$ cat src/rtl/led_status_pkg.sv
// led_status_pkg: shared state encoding, ASCII constants and message byte lookup.
// LED_STATUS_TX_PARITY_EN adds the PARITY serialiser state.
package led_status_pkg;

`ifdef LED_STATUS_TX_PARITY_EN
    typedef enum logic [2:0] {IDLE, START, DATA, PARITY, STOP} tx_state_e;
`else
    typedef enum logic [2:0] {IDLE, START, DATA, STOP} tx_state_e;
`endif

    localparam logic [7:0] QUERY = 8'd63;
    localparam logic [7:0] HDR   = 8'd76;
    localparam logic [7:0] ZERO  = 8'd48;
    localparam logic [7:0] ONE   = 8'd49;
    localparam logic [7:0] CR    = 8'd13;
    localparam logic [7:0] LF    = 8'd10;
    localparam int         MSG_LEN = 7;

    // Bytes 1..4 report snap[3]..snap[0]; 0 - idx (mod 4) maps 1,2,3,4 to 3,2,1,0.
    function automatic logic [7:0] msg_byte(input logic [2:0] idx, input logic [3:0] snap);
        logic [1:0] b;
        b = 2'd0 - idx[1:0];
        return idx == 3'd0 ? HDR :
               idx <= 3'd4 ? (snap[b] ? ONE : ZERO) :
               idx == 3'd5 ? CR : LF;
    endfunction

endpackage

$ cat src/rtl/uart_tx_byte.sv
// uart_tx_byte: one-byte UART serialiser with baud counter and registered Tx.
// LED_STATUS_TX_PARITY_EN inserts an even-parity bit before the stop bit.
module uart_tx_byte
    import led_status_pkg::*;
#(
    parameter int CLKS_PER_BIT = 868
) (
    input  logic       Clock,
    input  logic       Reset_n,
    input  logic [7:0] data,
    input  logic       start,
    output logic       ready,
    output logic       Tx
);

    localparam int             CW   = $clog2(CLKS_PER_BIT);
    localparam logic [CW-1:0]  LAST = CW'(CLKS_PER_BIT - 1);

    tx_state_e     state;
    logic [CW-1:0] baud;
    logic [2:0]    bit_idx;
    logic [7:0]    shifter;
    logic          bit_end;
`ifdef LED_STATUS_TX_PARITY_EN
    logic          parity;
`endif

    assign bit_end = baud == LAST;
    // Ready on the final stop-bit cycle lets the next start bit follow with no gap.
    assign ready   = state == IDLE || (state == STOP && bit_end);

    always_ff @(posedge Clock or negedge Reset_n) begin
        if (!Reset_n) begin
            state   <= IDLE;
            baud    <= '0;
            bit_idx <= '0;
            shifter <= '0;
            Tx      <= 1'b1;
`ifdef LED_STATUS_TX_PARITY_EN
            parity  <= 1'b0;
`endif
        end else begin
            baud <= (state == IDLE || bit_end) ? '0 : baud + 1'b1;
            if (ready && start) begin
                state   <= START;
                shifter <= data;
                bit_idx <= '0;
                Tx      <= 1'b0;
`ifdef LED_STATUS_TX_PARITY_EN
                parity  <= ^data;
`endif
            end else begin
                case (state)
                    START: if (bit_end) begin
                        state <= DATA;
                        Tx    <= shifter[0];
                    end
                    DATA: if (bit_end) begin
                        if (bit_idx == 3'd7) begin
`ifdef LED_STATUS_TX_PARITY_EN
                            state <= PARITY;
                            Tx    <= parity;
`else
                            state <= STOP;
                            Tx    <= 1'b1;
`endif
                        end else begin
                            bit_idx <= bit_idx + 3'd1;
                            shifter <= shifter >> 1;
                            Tx      <= shifter[1];
                        end
                    end
`ifdef LED_STATUS_TX_PARITY_EN
                    PARITY: if (bit_end) begin
                        state <= STOP;
                        Tx    <= 1'b1;
                    end
`endif
                    STOP: if (bit_end) state <= IDLE;
                    default: begin
                        state <= IDLE;
                        Tx    <= 1'b1;
                    end
                endcase
            end
        end
    end

endmodule

$ cat src/rtl/led_status_tx.sv
// led_status_tx: answers '?' with "Lbbbb\r\n" reporting a snapshot of LedState over UART.
// LED_STATUS_TX_PARITY_EN (in uart_tx_byte) selects 8E1 framing.
module led_status_tx
    import led_status_pkg::*;
#(
    parameter int CLKS_PER_BIT = 868
) (
    input  logic       Clock,
    input  logic       Reset_n,
    input  logic [7:0] Cmd,
    input  logic       CmdValid,
    input  logic [3:0] LedState,
    output logic       Tx,
    output logic       Busy
);

    logic [2:0] byte_idx;
    logic [3:0] snapshot;
    logic       tx_ready;
    logic       msg_done;
    logic       accept;
    logic       next_byte;
    logic [2:0] sel;
    logic [7:0] tx_data;

    // A query landing on the edge that ends the last stop bit is taken immediately.
    assign msg_done  = Busy && tx_ready && byte_idx == 3'(MSG_LEN - 1);
    assign accept    = CmdValid && Cmd == QUERY && (!Busy || msg_done);
    assign next_byte = Busy && tx_ready && !msg_done;
    assign sel       = accept ? 3'd0 : byte_idx + 3'd1;
    assign tx_data   = msg_byte(sel, snapshot);

    always_ff @(posedge Clock or negedge Reset_n) begin
        if (!Reset_n) begin
            Busy     <= 1'b0;
            byte_idx <= '0;
            snapshot <= '0;
        end else if (accept) begin
            Busy     <= 1'b1;
            byte_idx <= '0;
            snapshot <= LedState;
        end else if (next_byte) begin
            byte_idx <= sel;
        end else if (msg_done) begin
            Busy     <= 1'b0;
        end
    end

    uart_tx_byte #(.CLKS_PER_BIT(CLKS_PER_BIT)) u_tx (
        .Clock   (Clock),
        .Reset_n (Reset_n),
        .data    (tx_data),
        .start   (accept || next_byte),
        .ready   (tx_ready),
        .Tx      (Tx)
    );

endmodule

$ cat config.mk
export PLATFORM = ihp-sg13g2
export DESIGN_NAME = led_status_tx
export DESIGN_NICKNAME = d
export VERILOG_FILES = /design/src/rtl/led_status_pkg.sv /design/src/rtl/uart_tx_byte.sv /design/src/rtl/led_status_tx.sv
export SDC_FILE = /design/constraint.sdc
export NUM_CORES = 1
export LEC_CHECK = 0
export BUFFER_PORTS_ARGS = -buffer_cell sg13g2_buf_2
export CORE_ASPECT_RATIO = 0.5
export CORE_MARGIN = 20
export CORE_UTILIZATION = 25
export CTS_BUF_LIST = sg13g2_buf_16
export DETAILED_ROUTE_END_ITERATION = 6
export SLEW_MARGIN = 20
export SYNTH_ARGS = -nofsm -noshare
export SYNTH_HDL_FRONTEND = slang
export SYNTH_SLANG_ARGS = --single-unit
$ cat constraint.sdc
create_clock -name Clock -period 1.7 [get_ports Clock]
set_input_delay 0.51 -clock Clock [delete_from_list [all_inputs] [get_ports Clock]]
set_output_delay 0.51 -clock Clock [all_outputs]
set_load 0.01 [all_outputs]
-- Word-level counts from Yosys, hierarchy flattened
Cells that the tools add are included.
- input bits: 15
- output and inout port bits: 2
- logic and storage cells: 84
- register bits: 33
- reductions and logical operators: 23
- equal/unequal tests: 15
- muxes and demuxes: 32
- $add $sub $neg: 4
- order comparisons: 2
- operators with widths (kind ; number):
    two-way mux 3 bit ; 13
    two-way mux 8 bit ; 4
    adder 10 x 1 -> 10 bit, second input constant ; 1
    == test 10 bit, second input constant ; 1
    two-way mux 10 bit ; 1
    == test 3 bit, second input constant ; 3
    two-way mux 1 bit ; 9
    inequality test 3 x 1 -> 1 bit, second input constant ; 3
    case mux 3 bit (3 select lines) ; 1
    == test 8 x 6 -> 1 bit, second input constant ; 1
    nonzero test 2 bit ; 4
    logical AND 1 bit ; 7
    two-way mux 7 bit ; 1
    adder 3 x 1 -> 3 bit, second input constant ; 2
    == test 3 x 2 -> 1 bit, second input constant ; 2
    logical NOT 3 bit ; 2
    two-way mux 6 bit ; 1
    AND reduction 3 bit ; 2
    logical OR 1 bit ; 4
    inequality test 2 bit, second input constant ; 2
    AND reduction 4 bit ; 1
    == test 3 x 1 -> 1 bit, second input constant ; 1
    <= comparator 3 bit, second input constant ; 1
    less-than comparator 2 x 3 -> 1 bit, second input constant ; 1
    other kinds (7) ; 8

-- Logic depth before layout (Yosys ltp)
- word-level depth: 15
- gate-level depth with buffers: 8
- depth with buffers taken out: 5

-- By module
From an unflattened synthesis, not the netlist that was laid out.
- cells, all modules: 175
- area total of the unflattened synthesis: 3106.1 um^2
- by module, submodules not included (module ; area each (um^2) ; cells an instance ; seq. area each (um^2) ; times used):
    uart_tx_byte ; 2213.5 ; 121 ; 1175.7 ; 1
    led_status_tx ; 892.6 ; 54 ; 391.9 ; 1

-- Worst setup path after synthesis
Ideal clock, no wire load.
- kind: input to register
- from: input port Cmd[2]
- to: register snapshot[1]
- setup time: 0.122 ns
- setup slack: 0.302 ns
- stages on the path: 5
- arrival: 1.276 ns
- data required time: 1.578 ns
- path buffers: 0
- cell sequence: nand4_1 nor4_1 nand2_1 a21oi_2 mux2_1
- word-level cells in the longest chain between the ends: 3
- ends and longest elaborated chain (item ; RTL line ; source):
    from (decl) ; led_status_tx.sv:10 ; input logic [7:0] Cmd,
    == test 8 x 6 -> 1 bit ; led_status_tx.sv:28 ; assign accept = CmdValid && Cmd == QUERY && (!Busy || msg_done);
    logical AND 1 bit (2 in a row) ; led_status_tx.sv:28 ;
    to (signal assigned) ; led_status_tx.sv:41 ; snapshot <= LedState;
    to (decl) ; led_status_tx.sv:18 ; logic [3:0] snapshot;
Every way passes these cells.
A chain may end at the register's enable or synchronous reset.

-- Final worst setup path
- from: register u_tx.baud[2]
- to: register u_tx.shifter[4]
- word-level cells in the longest chain between the ends: 12
- elaborated cells on any way between the ends: 21
- classes of those cells: order compare: 1; eq/ne: 2; mux: 4; reduce/logical: 14
- ends and longest elaborated chain (item ; RTL line ; source):
    from (decl) ; uart_tx_byte.sv:20 ; logic [CW-1:0] baud;
    from (signal assigned) ; uart_tx_byte.sv:43 ; baud <= (state == IDLE || bit_end) ? '0 : baud + 1'b1;
    == test 10 bit * ; uart_tx_byte.sv:28 ; assign bit_end = baud == LAST;
    logical AND 1 bit ; uart_tx_byte.sv:30 ; assign ready = state == IDLE || (state == STOP && bit_end);
    logical OR 1 bit ; uart_tx_byte.sv:30 ;
    logical AND 1 bit ; led_status_tx.sv:27, led_status_tx.sv:29 ;
    logical AND 1 bit ; led_status_tx.sv:27 ; assign msg_done = Busy && tx_ready && byte_idx == 3'(MSG_LEN - 1);
    logical OR 1 bit ; led_status_tx.sv:28 ;
    logical AND 1 bit ; led_status_tx.sv:28 ;
    two-way mux 3 bit ; led_status_tx.sv:30 ; assign sel = accept ? 3'd0 : byte_idx + 3'd1;
    <= comparator 3 bit ; led_status_pkg.sv:24 ; idx <= 3'd4 ? (snap[b] ? ONE : ZERO) :
    two-way mux 6 bit ; led_status_pkg.sv:24 ;
    two-way mux 7 bit ; led_status_pkg.sv:23 ; return idx == 3'd0 ? HDR :
    two-way mux 8 bit ; uart_tx_byte.sv:44 ; if (ready && start) begin
    to (signal assigned) ; uart_tx_byte.sv:46 ; shifter <= data;
    to (signal assigned) ; uart_tx_byte.sv:69 ; shifter <= shifter >> 1;
    to (decl) ; uart_tx_byte.sv:22 ; logic [7:0] shifter;
Mark *: on every way between the ends. The rest lies on a longest branch, timed or not.

==> metrics.txt <==
run status=finished clean; number of antenna violations at the first check in global routing=0; clock transition at the register clock pins on the worst setup and hold paths after CTS=20 ps; worst-skew pair later-pin latency=160 ps; power density over the cells=764 nW/um^2; pin count of the biggest net entering global routing=9; worst-path fanout max=8; number of nets with antenna violations after detailed routing=0; Slew @ Worst Pin=335 ps; prevailing post-synth register cell=sg13g2_dfrbpq_1; Post-layout nets=214; proportion of synthesized area in mux cells=4.37%; Die Outline Area=22600 um^2; Pre-antenna DRT Iters=4; dominant combinational cell family by area after synthesis=simple AND/OR/NAND/NOR gates; Tap Count=0; part of the cycle the worst path needs=85.6%; growth of design area from synthesis to finish=18.5%; leakage=491 nW; count of standard-cell rows=19; sequential fraction of the synthesis area=51.5%; share of cells above drive strength 1=15.2%; fraction of the mapped netlist area in compound gates=10.6%; Initial Util=26.8%; wire length per cell=24.2 um; half-perimeter wire length of the detailed placement result=3.63 mm; clock root buffer master=sg13g2_buf_16; simple-gate portion of the synthesized area=22.5%; cell with the largest stage delay on the worst path=sg13g2_a22oi_1; required time of the worst setup path=1720 ps; GRT Overall Usage=3.08%; max-fanout violation count=0; net count after synthesis=185; number of setup violations in the final report=0; data arrival time of the worst path=1470 ps; flip-flop and latch count after synthesis=31; number of maximum-capacitance violations=0; Via-to-Cell Ratio=6.47; Critical Path Start Type=flip-flop; Critical Path Sink Type=flip-flop; number of H-tree branching levels=3; Die Width=194 um; post-synthesis cell type count=33; Post-Syn Area per Cell=17.3 um^2; number of placed cells counting well taps=188; Vert. Die Dim=117 um; maximum cell stage delay along the critical path=370 ps; total wire length=4.79 mm; Mapped Cells=170; cells along the critical path=nor4_2 > nand4_1 > a22oi_1 > nor2_2 > a221oi_1; netlist area before placement=2950 um^2; post-route setup TNS=0 ps; number of global-route vias before repair=1326; DRC violation count after routing=0; global route overflow=0; RSZ-0062 raised after global routing=false; first-pass GRT wire length=7.81 mm; Place WS=113 ps; total number of yosys warnings=1; routed vias=1282; TritonCTS Sinks=31; hold buffer count at cts=0; CTS tree=done; post-CTS resize count=0; Max VDD drop=4.25 mV; Tmin final=1460 ps; quantity of I/O buffers inserted on ports=16; boundary pin count=17; number of pins with negative max-slew slack in the final report=0; Std-Cell Core Area=11000 um^2; Final Core Density=31.7%; Max transition margin=86.6%; Max Freq=687 MHz; setup repair bufs after CTS=0; number of buffers added by the clock tree synthesis step=9; class of the tightest hold or removal check=flip-flop to flip-flop; number of buffers between clock root and the deepest sink=2; Ant. Diodes=0; violation count after the first detailed-routing iteration=51; Final GP Congestion=0.471; min setup slack post-route=244 ps; number of buffer and inverter stages on the critical path=0; Crit Path Category=flip-flop to flip-flop; xor and xnor fraction of the mapped netlist area=5.91%; worst-case clock skew=0.962 ps; non-filler instance count after layout=198; count of endpoints failing hold in the final timing report=0; kind of cell adding the most delay to the critical path=simple AND/OR/NAND/NOR gates
## layer usage
metal | wire length (um) | track usage, % | up-vias
Metal3 | 2060 | 5.25 | 33
Metal5 | 9 | 0 | -
Metal4 | 126 | 0 | 8
Metal1 | - | - | 679
Metal2 | 2600 | 7.26 | 562
## metrics by stage
step | hold slack [ps] | power [W] | cell area (um^2)
global placement | 263 | 0.00164 | 3080
floorplan | 253 | 0.00155 | 2950
global route | 283 | 0.00276 | 3490
CTS | 274 | 0.00268 | 3490
detailed placement | 268 | 0.00165 | 3080
finish | 272 | 0.00267 | 3490
## area by class of cell
cell class | count | area [um^2]
multi-input cells | 120 | 1280
flip-flops and latches | 31 | 1520
fillers | 714 | 7510
clock inverters | 1 | 5.44
clock buffers | 9 | 408
inverters | 10 | 54.4
repair buffers | 27 | 225
## logic make-up (layout without fill, tap and decap cells)
logic type	count (synthesis)	after routing
multiplexers	6	6
AND/OR/NAND/NOR	74	74
AO/OA/AOI/OAI	28	28
buffers and inverters	19	47
flip-flops	31	31
XOR/XNOR	12	12
## power breakdown
group          total (W)  switching [W]  internal [W]
logic           0.000368       0.000211      0.000157
clock network    0.00103       0.000258      0.000768
registers        0.00127      0.0000755       0.00120
total            0.00267       0.000544       0.00212
## sequential cells by signal (all words and copies together) (netlist names)
signal	flops
u_tx.baud	10
u_tx.shifter	7
snapshot	4
byte_idx	3
u_tx.bit_idx	3
u_tx.state	2
Busy	1
u_tx.Tx	1
## cells in the mapped netlist, drive strengths merged, types with 2 or more instances
library cell | count | area [um^2]
dfrbpq | 31 | 1520
nor2 | 19 | 142
nand2 | 15 | 112
nand3 | 13 | 118
inv | 10 | 54.4
buf | 9 | 94.3
and2 | 8 | 72.6
o21ai | 8 | 72.6
xor2 | 7 | 102
a21oi | 6 | 59.9
a221oi | 6 | 87.1
nand4 | 6 | 65.3
a22oi | 5 | 54.2
mux2 | 5 | 90.7
xnor2 | 5 | 72.6
a21o | 3 | 38.1
and4 | 2 | 30.8
nand2b | 2 | 18.1
nor3 | 2 | 18.1
nor4 | 2 | 32.7
or2 | 2 | 18.1
## layout by cell type (no fill, tap or decap)
| master | instances |
|---|---|
| sg13g2_dfrbpq_1 | 31 |
| sg13g2_buf_1 | 11 |
| sg13g2_buf_2 | 16 |
| sg13g2_nor4_2 | 1 |
| sg13g2_o21ai_1 | 8 |
| sg13g2_xnor2_1 | 5 |
| sg13g2_a22oi_1 | 5 |
| sg13g2_nand2_2 | 1 |
| sg13g2_or4_1 | 1 |
| sg13g2_nor2_2 | 1 |
| sg13g2_and4_1 | 1 |
| sg13g2_and3_1 | 1 |
| sg13g2_nor2b_1 | 1 |
| sg13g2_xor2_1 | 7 |
| sg13g2_nand2b_1 | 2 |
| sg13g2_nor2_1 | 18 |
| sg13g2_and4_2 | 1 |
| sg13g2_nand3_1 | 13 |
| sg13g2_nor4_1 | 1 |
| sg13g2_a21oi_1 | 5 |
| sg13g2_and2_1 | 8 |
| sg13g2_mux2_1 | 5 |
| sg13g2_a21oi_2 | 1 |
| sg13g2_a221oi_1 | 6 |
| sg13g2_or2_1 | 2 |
| sg13g2_mux4_1 | 1 |
| sg13g2_nand4_1 | 6 |
| sg13g2_buf_16 | 9 |
| sg13g2_a21o_1 | 3 |
| sg13g2_nand2_1 | 14 |
| sg13g2_inv_1 | 11 |
| sg13g2_nor3_1 | 2 |
## worst paths after layout
check,startpoint,end,slack [ps],cells after the start
worst min register to register,u_tx.baud[0],u_tx.baud[0],270,1
worst min-delay path,u_tx.baud[0],u_tx.baud[0],270,1
worst max-delay path,u_tx.baud[2],u_tx.shifter[4],240,5
max in group asynchronous,Reset_n,snapshot[1],800,2
min in group asynchronous,Reset_n,u_tx.shifter[0],600,1
worst max register to register,u_tx.baud[2],u_tx.shifter[4],240,5
No activity file was read; power rests on OpenSTA's default activity.
